===== src/rtl/instr_feeder.sv =====
// Instruction feeder: walks a loadable program RAM from address 0, issuing one
// word per run strobe and waiting for the processor's done before the next.
module instr_feeder #(
  parameter int unsigned           DATA_WIDTH = 16,
  parameter int unsigned           ADDR_WIDTH = 4,
  parameter logic [DATA_WIDTH-1:0] HALT_WORD  = {DATA_WIDTH{1'b1}},
  parameter int unsigned           TIMEOUT    = 255
) (
  input  logic                  clk_50MHz,
  input  logic                  reset,
  input  logic                  load_en,
  input  logic [ADDR_WIDTH-1:0] load_addr,
  input  logic [DATA_WIDTH-1:0] load_data,
  input  logic                  start,
  input  logic                  done,
  output logic [DATA_WIDTH-1:0] DIN,
  output logic                  run,
  output logic [ADDR_WIDTH-1:0] pc,
  output logic                  busy,
  output logic                  halted,
  output logic                  error,
  output logic [ADDR_WIDTH:0]   retired
);

  localparam int unsigned DEPTH = 2 ** ADDR_WIDTH;
  localparam int unsigned RW    = ADDR_WIDTH + 1;
  localparam int unsigned TW    = $clog2(TIMEOUT);

  typedef enum logic [2:0] {
    S_IDLE  = 3'd0,
    S_FETCH = 3'd1,
    S_CHECK = 3'd2,
    S_ISSUE = 3'd3,
    S_WAIT  = 3'd4,
    S_HALT  = 3'd5
  } state_t;

  state_t                  state_q;
  logic [DATA_WIDTH-1:0]   ram_q [DEPTH];
  logic [DATA_WIDTH-1:0]   rdata_q;
  logic [DATA_WIDTH-1:0]   din_q;
  logic [ADDR_WIDTH-1:0]   pc_q;
  logic [ADDR_WIDTH-1:0]   pc_d;
  logic [RW-1:0]           retired_q;
  logic [RW-1:0]           retired_d;
  logic [TW-1:0]           timer_q;
  logic                    error_q;
  logic                    busy_c;
  logic                    wr_en_c;
  logic                    last_addr_c;
  logic                    timer_exp_c;

  assign busy_c      = (state_q == S_FETCH) || (state_q == S_CHECK) ||
                       (state_q == S_ISSUE) || (state_q == S_WAIT);
  assign wr_en_c     = load_en && !busy_c;
  assign last_addr_c = (pc_q == ADDR_WIDTH'(DEPTH - 1));
  assign timer_exp_c = (timer_q == TW'(TIMEOUT - 1));

  // Incremented pc and saturating retire count for the WAIT-on-done path
  always_comb begin
    pc_d      = pc_q + ADDR_WIDTH'(1);
    retired_d = retired_q;
    if (retired_q != RW'(DEPTH)) begin
      retired_d = retired_q + RW'(1);
    end
  end

  // Program RAM: no reset, synchronous write and one-cycle read of pc
  always_ff @(posedge clk_50MHz) begin
    if (wr_en_c) begin
      ram_q[load_addr] <= load_data;
    end
    rdata_q <= ram_q[pc_q];
  end

  always_ff @(posedge clk_50MHz) begin
    if (reset) begin
      state_q   <= S_IDLE;
      din_q     <= '0;
      pc_q      <= '0;
      retired_q <= '0;
      timer_q   <= '0;
      error_q   <= 1'b0;
    end else begin
      case (state_q)
        S_IDLE, S_HALT: begin
          // a simultaneous load wins over start
          if (start && !load_en) begin
            pc_q      <= '0;
            retired_q <= '0;
            error_q   <= 1'b0;
            state_q   <= S_FETCH;
          end
        end
        S_FETCH: begin
          state_q <= S_CHECK;
        end
        S_CHECK: begin
          if (rdata_q == HALT_WORD) begin
            state_q <= S_HALT;
          end else begin
            din_q   <= rdata_q;
            state_q <= S_ISSUE;
          end
        end
        S_ISSUE: begin
          timer_q <= '0;
          state_q <= S_WAIT;
        end
        S_WAIT: begin
          if (done) begin
            retired_q <= retired_d;
            if (last_addr_c) begin
              state_q <= S_HALT;
            end else begin
              pc_q    <= pc_d;
              state_q <= S_FETCH;
            end
          end else if (timer_exp_c) begin
            error_q <= 1'b1;
            state_q <= S_HALT;
          end else begin
            timer_q <= timer_q + TW'(1);
          end
        end
        default: begin
          state_q <= S_IDLE;
        end
      endcase
    end
  end

  assign DIN     = din_q;
  assign run     = (state_q == S_ISSUE);
  assign busy    = busy_c;
  assign halted  = (state_q == S_HALT);
  assign pc      = pc_q;
  assign error   = error_q;
  assign retired = retired_q;

endmodule

===== config.mk =====
export PLATFORM = asap7
export DESIGN_NAME = instr_feeder
export DESIGN_NICKNAME = d
export VERILOG_FILES = /design/src/rtl/instr_feeder.sv
export SDC_FILE = /design/constraint.sdc
export NUM_CORES = 1
export LEC_CHECK = 0
export ABC_AREA = 0
export BUFFER_PORTS_ARGS = -buffer_cell BUFx2_ASAP7_75t_R
export CORE_ASPECT_RATIO = 1.1
export CORE_UTILIZATION = 30
export CORNER = BC
export DETAILED_ROUTE_END_ITERATION = 6
export GPL_TIMING_DRIVEN = 0
export PLACE_DENSITY = 0.57
export SYNTH_ARGS = -nofsm -noshare
export SYNTH_HDL_FRONTEND = slang
export SYNTH_SLANG_ARGS = --single-unit

===== constraint.sdc =====
# times in ps, capacitances in fF
create_clock -name clk_50MHz -period 590 [get_ports clk_50MHz]
set_input_delay 59 -clock clk_50MHz [delete_from_list [all_inputs] [get_ports clk_50MHz]]
set_output_delay 59 -clock clk_50MHz [all_outputs]
set_load 10 [all_outputs]

==> flow_summary.json, run 1 <==
{
  "syn2layout_area_growth_pct": 8.676,
  "cp_max_fo": 10,
  "drive_gt1_share_pct": 25.61,
  "grt_pass1_wl_um": 8178,
  "synthDistinctLibCells": 30,
  "postRouteAntennaNets": 0,
  "dr_total_vias": 15130,
  "cpMostUsedCell": "BUFx2",
  "io_buffers": 49,
  "fin_nets": 1743,
  "fp.dieW_um": 27.03,
  "dieArea_um2": 798.2,
  "ff2ff_setup_slack_ps": 344,
  "skew_ps": 8.727,
  "overflow": 0,
  "min_from": "reset",
  "relSlewSlack_pct": 77.36,
  "gp_congestion": 0.5956,
  "status": "completed",
  "dp_slack_ps": 318.8,
  "ys.flop_type": "DFFHQNx1",
  "finalHoldViolations": 0,
  "avgViaCountPerCell": 7.829,
  "core_um2": 681.8,
  "cts-resized-gates": 0,
  "antenna_cells": 0,
  "syn_area_um2": 206.7,
  "drt-initial-drc-count": 356,
  "drc_errors": 0,
  "htreeDepth": 1,
  "crit_slowest_cell": "DFFHQNx1",
  "syn-num-nets": 1674,
  "arrival_ps": 288,
  "fin_util_pct": 32.95,
  "mostFrequentLayoutCells": "AO21x1, DFFHQNx1, BUFx2, NOR2x1, NAND2x1",
  "setup_viol": 0,
  "max_stage_delay_ps": 36,
  "min_period_ps": 347.2,
  "n_fill_cell": 3129,
  "syn_inst": 1649,
  "power_mw": 3.846,
  "rows": 101,
  "setup_ws_ps": 242.8,
  "grtUsageTotal_pct": 8.462,
  "reg2regPathDepth": 7,
  "tightest_slew_ps": 72.44,
  "die_h_um": 29.53,
  "cellPowerDensity_mw_per_mm2": 17120,
  "reg2reg_from": "pc[0]$_SDFFE_PP0P_",
  "avgSynthCellArea_um2": 0.1254,
  "cts.path.max_buffers": 3,
  "holdBufCountCts": 0,
  "hold_path_depth": 3,
  "slew_violations": 0,
  "grt_util_m4_pct": 1.601,
  "hpwl_um": 4224,
  "required_ps": 531,
  "tritoncts": "done",
  "fmax_ghz": 2.880,
  "ys_ff_latch": 309,
  "wl_um": 5783,
  "avgRoutedWirePerCell_um": 2.993,
  "cts.sink_count": 309,
  "mostFrequentLayoutCell": "AO21x1",
  "rsz0062_at_grt": "no",
  "clk_pin_slew_ps": 14,
  "period_share_pct": 58.85,
  "first_pass_iters": 4,
  "holdCritPathClass": "input port to flop",
  "grtUsagem3_pct": 18.00,
  "use_m2_pct": 19.78,
  "r2r_end": "rdata_q[7]$_DFF_P_",
  "grt_max_degree": 26,
  "critPathKind": "flop to output pin",
  "hold_path_end": "error$_SDFFE_PP0P_",
  "leakage_nw": 139.9,
  "clock_latency_ps": 71,
  "cp-end-kind": "output pin",
  "cts_setup_buffers": 0,
  "cts_root_buffer": "BUFx8",
  "holdWs_ps": 14.77,
  "grt_pass1_vias": 13210,
  "fin_setup_tns_ps": 0,
  "io_pins": 54,
  "crit_chain": "BUFx3 > AND2x4 > XNOR2x2 > BUFx2 > BUFx2 > INVx1 > BUFx2",
  "yosysSeqAreaShare_pct": 43.59,
  "vdd_drop_max_uv": 4442,
  "maxCapViolCount": 0,
  "initial_utilization_pct": 30.32,
  "grt.busiest_layer": "M2",
  "synth_async_sr_flop_share_pct": 0,
  "yosys_warnings": 1,
  "numCtsBuffers": 18,
  "startpoint_type": "flop"
}
==> state kept, by name, indices dropped and copies added (netlist names) <==
signal	cells
DIN	16
error	1
pc	4
ram_q	256
rdata_q	16
retired	5
state_q	3
timer_q	8
==> metrics by stage <==
step	cells	instance area (um^2)
after detailed placement	1900	216.2
after floorplan	1649	206.7
after global placement	1900	216.2
final	1932	224.6
after global routing	1932	224.6
after CTS	1932	224.6
==> how the worst max path moves through the flow <==
stage	startpoint	slack [ps]	end	depth (start not counted)
global route	state_q[0]$_SDFFE_PP0P_	233	busy	7
floorplan	state_q[0]$_SDFFE_PP0P_	350	busy	6
CTS	state_q[0]$_SDFFE_PP0P_	242	busy	7
global placement	state_q[0]$_SDFFE_PP0P_	319	busy	7
finish	state_q[0]$_SDFFE_PP0P_	243	busy	7
detailed placement	state_q[0]$_SDFFE_PP0P_	319	busy	7
==> where the power goes <==
group          leakage (nW)  internal, mW  switching, mW
clock network          8.19         0.377          0.303
logic                  84.1         0.758          0.709
registers              47.6          1.46          0.239
total                   140          2.60           1.25
==> kinds of logic after synthesis <==
| kind of cell | Yosys count | synth area share [%] |
|---|---|---|
| simple gates | 523 | 22.72 |
| buf+inv | 287 | 8.323 |
| compound gates | 528 | 25.22 |
| flops | 309 | 43.59 |
| xor+xnor | 2 | 0.1552 |
==> area by class of cell <==
cell class,count,area [um^2],area share [%]
Sequential cell,309,90.10,40.11
Tap cell,202,5.890,2.622
Inverter,145,6.342,2.823
Timing Repair Buffer,49,3.572,1.590
Buffer,142,10.86,4.835
Clock inverter,6,0.8019,0.3570
Multi-Input combinational cell,1053,99.41,44.25
Clock buffer,26,7.669,3.414
==> synth_stat cells (2+ instances only) <==
cell	n	share of area (%)
AOI21x1	11	0.62
BUFx4f	2	0.11
OA211x2	135	7.6
BUFx2	123	4.3
INVx1	145	3.1
AND4x2	2	0.11
NAND2x1	148	6.3
OR5x1	5	0.28
OR3x1	35	1.5
AND3x1	96	4.1
DFFHQNx1	309	44
BUFx6f	3	0.21
AO21x1	310	13
OR2x2	16	0.68
OAI21x1	26	1.5
XNOR2x2	2	0.16
OA21x2	41	2.0
AND2x2	20	0.85
BUFx3	14	0.59
AND4x1	12	0.59
OR4x1	4	0.20
AO32x1	2	0.11
AND3x4	3	0.30
NOR2x1	170	7.2
AND5x1	10	0.56
==> per-layer routing <==
| metal | wire [um] | vias up |
|---|---|---|
| M7 | 0 | - |
| M6 | 0 | 0 |
| M5 | 156 | 0 |
| M4 | 472 | 77 |
| M3 | 2856 | 843 |
| M2 | 2297 | 8510 |
| M1 | - | 5695 |
==> worst max-delay path: cells and delay by family, from the launching register on <==
family,cells,cell delay (ps)
xor+xnor,1,33
buf+inv,5,121
flops,1,36
simple gates,1,19
No activity file was read; power rests on OpenSTA's default activity.
==> inputs of run 2 (changes only) <==
==> constraint.sdc (replaced) <==
# times in ps, capacitances in fF
create_clock -name clk_50MHz -period 342 [get_ports clk_50MHz]
set_input_delay 34.2 -clock clk_50MHz [delete_from_list [all_inputs] [get_ports clk_50MHz]]
set_output_delay 34.2 -clock clk_50MHz [all_outputs]
set_load 10 [all_outputs]
==> run 2 against run 1 <==
  * Clock power increased by 72%
  * Total power increased by 73%
  * Non-clock buffer count increased by 25
  * Sequential share of layout area decreased by 0.32 points
  * Die area unchanged
  * Design area increased by 0.81%
  * Clock skew increased by 0.16 ps
  * Clock-buffer cell count unchanged
  * Largest cell class unchanged
  * Critical path depth unchanged
  * Sequential power increased by 72%
  * Global-route usage about the same
==> flow_summary.json, run 2 (synthesis results as in run 1) <==
{
  "slew_violations": 0,
  "grt_pass1_wl_um": 8219,
  "cellPowerDensity_mw_per_mm2": 29330,
  "arrival_ps": 288,
  "cp-end-kind": "output pin",
  "drc_errors": 0,
  "vdd_drop_max_uv": 7667,
  "tritoncts": "done",
  "mostFrequentLayoutCell": "AO21x1",
  "grt_pass1_vias": 13360,
  "gp_congestion": 0.5956,
  "io_pins": 54,
  "p_int_mw": 4.482,
  "grtUsageTotal_pct": 8.495,
  "leakage_nw": 141.0,
  "rows": 101,
  "critPathKind": "flop to output pin",
  "avgViaCountPerCell": 7.795,
  "mostFrequentLayoutCells": "AO21x1, DFFHQNx1, BUFx2, NOR2x1, NAND2x1",
  "overflow": 0,
  "antenna_cells": 0,
  "holdCritPathClass": "input port to flop",
  "clk_pin_slew_ps": 14,
  "status": "completed",
  "swShare_pct": 32.51,
  "seqPwrFrac_pct": 44.1,
  "first_pass_iters": 4,
  "placed_area_um2": 216.2,
  "period_share_pct": 94.08,
  "cts.path.max_buffers": 3,
  "dieArea_um2": 798.2,
  "cts.sink_count": 309,
  "cts_root_buffer": "BUFx8",
  "setup_viol": 0,
  "postRouteAntennaNets": 0,
  "path_buf_inv": 5,
  "min_period_ps": 321.8,
  "largest_reg_flops": 256,
  "skew_ps": 8.891,
  "max_flop_register": "ram_q",
  "numCtsBuffers": 18,
  "startpoint_type": "flop",
  "drt-initial-drc-count": 321,
  "cp_max_fo": 10,
  "cpMostUsedCell": "BUFx2",
  "finalHoldViolations": 0,
  "fmax_ghz": 3.108,
  "syn2layout_area_growth_pct": 9.557,
  "wl_um": 5807,
  "hpwl_um": 4224,
  "cts_setup_buffers": 0,
  "required_ps": 308,
  "combinationalPowerShare_pct": 38.2,
  "tightest_slew_ps": 74.86,
  "crit_slowest_cell": "DFFHQNx1",
  "fp.dieW_um": 27.03,
  "maxCapViolCount": 0,
  "avgRoutedWirePerCell_um": 2.967,
  "p_clk_share_pct": 17.7,
  "core_um2": 681.8,
  "htreeDepth": 1,
  "max_stage_delay_ps": 36,
  "clock_latency_ps": 70,
  "grt_max_degree": 26,
  "crit_chain": "BUFx3 > AND2x4 > XNOR2x2 > BUFx2 > BUFx2 > INVx1 > BUFx2",
  "final_area_um2": 226.5,
  "initial_utilization_pct": 30.32,
  "power_mw": 6.642,
  "io_buffers": 49,
  "cp_top_family": "buffers and inverters",
  "rsz0062_at_grt": "no",
  "drive_gt1_share_pct": 26.67,
  "fin_setup_tns_ps": 0,
  "dr_total_vias": 15250,
  "p_switching_mw": 2.159,
  "die_h_um": 29.53,
  "fin_nets": 1768,
  "relSlewSlack_pct": 76.61
}
run 2: cell count changes in the layout (fill, tap and decap cells not counted):
cell / change
BUFx2: +25
run 2: tightest hold or removal path: stages:
cell    delay [ps]
BUFx2           10
BUFx2           21
AO21x1          19
run 2: path summary, 6_finish.rpt:
check	from	depth (start not counted)	to	slack [ps]
max	state_q[0]$_SDFFE_PP0P_	7	busy	20
min	load_data[3]	3	ram_q[2][3]$_DFFE_PP_	5
max reg2reg	pc[0]$_SDFFE_PP0P_	7	rdata_q[7]$_DFF_P_	99
min reg2reg	timer_q[4]$_SDFFE_PP0P_	1	timer_q[4]$_SDFFE_PP0P_	42
run 2: metrics by stage:
stage          utilization [%]  worst slack, ps  cells  hold slack (ps)
4_1_cts                  33.22            19.03   1957           0.5060
6_report                 33.22            20.25   1957            5.312
3_3_place_gp             31.71            95.57   1900            37.23
5_1_grt                  33.22            9.497   1957            2.821
2_1_floorplan                -            126.4   1649            35.17
3_5_place_dp             31.71            95.60   1900            36.59
run 2: area by class of cell:
type	instances	area [um^2]
multi-input cells	1053	99.41
clock inverters	6	0.8019
repair buffers	74	5.395
well taps	202	5.890
inverters	145	6.342
plain buffers	142	10.86
flip-flops and latches	309	90.10
fillers	3134	455.3
clock buffers	26	7.669
run 2: power by group through the flow:
stage / registers [mW] / clock network [mW] / logic, mW
4_1_cts: 2.93 / 1.18 / 2.52
3_5_place_dp: 2.98 / 0 / 2.50
5_1_grt: 2.96 / 1.22 / 2.64
2_1_floorplan: 2.95 / 0 / 2.18
6_report: 2.93 / 1.17 / 2.54
3_3_place_gp: 2.98 / 0 / 2.49
run 2: metal layers:
layer	vias to the layer above	global-route usage, %	routed length (um)
M7	-	0	0
M3	929	18.10	2882
M2	8504	19.81	2289
M1	5745	-	-
M4	76	1.698	503
M6	0	0	0
M5	0	1.407	131
run 2: what timing repair did:
item	in CTS	in global routing
gates resized for setup	0	0
hold buffers	25	0
hold endpoints to repair	87	0
==> inputs of run 3 (changes only) <==
--- a/config.mk
+++ b/config.mk
@@ -7,12 +7,14 @@
 export LEC_CHECK = 0
 export ABC_AREA = 0
 export BUFFER_PORTS_ARGS = -buffer_cell BUFx2_ASAP7_75t_R
+export CELL_PAD_IN_SITES_DETAIL_PLACEMENT = 1
+export CELL_PAD_IN_SITES_GLOBAL_PLACEMENT = 1
 export CORE_ASPECT_RATIO = 1.1
 export CORE_UTILIZATION = 30
 export CORNER = BC
 export DETAILED_ROUTE_END_ITERATION = 6
 export GPL_TIMING_DRIVEN = 0
-export PLACE_DENSITY = 0.57
+export PLACE_DENSITY = 0.64
 export SYNTH_ARGS = -nofsm -noshare
 export SYNTH_HDL_FRONTEND = slang
 export SYNTH_SLANG_ARGS = --single-unit
==> run 3 against run 2 <==
  * Wire length is 4.5% higher
  * Flip-flop and latch count stayed put
  * Clock-buffer cell count is 3 lower
  * First-iteration DRC count is 32% higher
  * Largest power group unchanged
  * Critical endpoint unchanged
  * Via count is 0.46% higher
  * Clock power is 12% lower
==> flow_summary.json, run 3 (synthesis results as in run 1) <==
{
  "status": "completed",
  "fin_setup_tns_ps": 0,
  "endpoint": "busy",
  "tightest_slew_ps": 73.84,
  "critPathKind": "flop to output pin",
  "grt_max_degree": 28,
  "gp_congestion": 0.6028,
  "clock_latency_ps": 70,
  "cts.sink_count": 309,
  "clk_pin_slew_ps": 15,
  "tritoncts": "done",
  "drt-initial-drc-count": 423,
  "drive_gt1_share_pct": 26.37,
  "wl_m3_um": 3165,
  "overflow": 0,
  "slew_violations": 0,
  "skew_ps": 7.112,
  "rsz0062_at_grt": "no",
  "hpwl_um": 4461,
  "reg2reg_from": "pc[0]$_SDFFE_PP0P_",
  "arrival_ps": 285,
  "mostFrequentLayoutCell": "AO21x1",
  "rows": 101,
  "crit_cells": 7,
  "cts_root_buffer": "BUFx8",
  "cp_top_family": "buffers and inverters",
  "route.m4.wl_um": 384,
  "largest_reg_flops": 256,
  "n_fill_cell": 3854,
  "drc_errors": 0,
  "io_buffers": 49,
  "max_flop_register": "ram_q",
  "cp_max_fo": 10,
  "ff2ff_setup_slack_ps": 100,
  "numCtsBuffers": 18,
  "wl_m2_um": 2405,
  "startpoint": "state_q[0]$_SDFFE_PP0P_",
  "cellPowerDensity_mw_per_mm2": 28900,
  "holdCritPathClass": "input port to flop",
  "avgRoutedWirePerCell_um": 3.112,
  "required_ps": 308,
  "reg2regPathDepth": 7,
  "setup_viol": 0,
  "maxCapViolCount": 0,
  "path_buf_inv": 5,
  "cp-end-kind": "output pin",
  "cts_setup_buffers": 0,
  "dieArea_um2": 798.2,
  "initial_utilization_pct": 30.32,
  "finalHoldViolations": 0,
  "first_pass_iters": 4,
  "cpMostUsedCell": "BUFx2",
  "fin_nets": 1763,
  "dr_total_vias": 15320,
  "fin_util_pct": 33.05,
  "fp.dieW_um": 27.03,
  "period_share_pct": 93.21,
  "avgViaCountPerCell": 7.858,
  "vdd_drop_max_uv": 7349,
  "r2r_end": "rdata_q[2]$_DFF_P_",
  "holdWs_ps": 2.365,
  "wl_um": 6068,
  "crit_chain": "BUFx3 > AND2x4 > XNOR2x2 > BUFx2 > BUFx2 > INVx1 > BUFx2",
  "fmax_ghz": 3.137,
  "placed_cells": 1900,
  "relSlewSlack_pct": 76.93,
  "antenna_cells": 0,
  "postRouteAntennaNets": 0,
  "min_period_ps": 318.8,
  "max_stage_delay_ps": 37,
  "grt_pass1_wl_um": 8601,
  "crit_slowest_cell": "DFFHQNx1",
  "cts.path.max_buffers": 3,
  "io_pins": 54,
  "grt_pass1_vias": 13950,
  "startpoint_type": "flop",
  "htreeDepth": 1,
  "mostFrequentLayoutCells": "AO21x1, DFFHQNx1, BUFx2, NOR2x1, NAND2x1",
  "core_um2": 681.8,
  "syn2layout_area_growth_pct": 9.021,
  "fin_cells": 1950,
  "cts-resized-gates": 0,
  "grtUsageTotal_pct": 8.936,
  "leakage_nw": 139.2,
  "die_h_um": 29.53
}
## run 3: area by class of cell
cell class / instances / area [um^2] / share of cell area (%)
buffer: 142 / 10.86 / 4.820
clock buffer: 23 / 6.153 / 2.730
clock inverter: 7 / 1.575 / 0.6987
inverter: 145 / 6.342 / 2.814
multi-input combinational: 1053 / 99.41 / 44.11
sequential: 309 / 90.10 / 39.98
tap: 202 / 5.890 / 2.614
timing repair buffer: 69 / 5.030 / 2.232
## run 3: repair_timing
action / 4_1_cts / 5_1_grt
endpoints found under the hold margin: 50 / 1
setup endpoints to repair: 0 / 0
hold buffers: 19 / 1
## run 3: how the worst min path moves through the flow
stage,startpoint,end,slack (ps),cells after the start
detailed placement,error$_SDFFE_PP0P_,error$_SDFFE_PP0P_,37,1
CTS,load_data[2],ram_q[2][2]$_DFFE_PP_,1,3
global placement,error$_SDFFE_PP0P_,error$_SDFFE_PP0P_,37,1
floorplan,error$_SDFFE_PP0P_,error$_SDFFE_PP0P_,35,1
finish,reset,pc[3]$_SDFFE_PP0P_,2,4
global route,load_data[1],ram_q[2][1]$_DFFE_PP_,0.4,3
## run 3: per-stage QoR
step / setup slack, ps / instance area, um^2 / power [mW]
after floorplan: 126.4 / 206.7 / 5.124
after global placement: 98.60 / 216.2 / 5.481
after detailed placement: 99.45 / 216.2 / 5.506
after CTS: 25.94 / 225.3 / 6.519
after global routing: 15.51 / 225.4 / 6.694
final: 23.21 / 225.4 / 6.514
## run 3: where the power goes
part / switching [mW] / internal, mW / total (mW) / leakage [nW]
logic: 1.24 / 1.31 / 2.55 / 85.0
clock network: 0.516 / 0.519 / 1.03 / 6.68
registers: 0.414 / 2.52 / 2.93 / 47.6
total: 2.16 / 4.35 / 6.51 / 139
## run 3: worst register-to-register path: cells and delay by family (launching register included)
kind                   cells  stage delay (ps)
DFF                        1               41
buffers and inverters      3              101
AOI/OAI and AO/OA          4               87
## run 3: layer usage
metal | vias to the layer above | part of all wire, % | GRT usage [%]
M7 | - | 0 | 0
M6 | 0 | 0 | 0
M5 | 0 | 1.9 | 1.129
M4 | 74 | 6.3 | 1.331
M3 | 717 | 52 | 20.04
M2 | 8800 | 40 | 20.36
M1 | 5733 | - | -
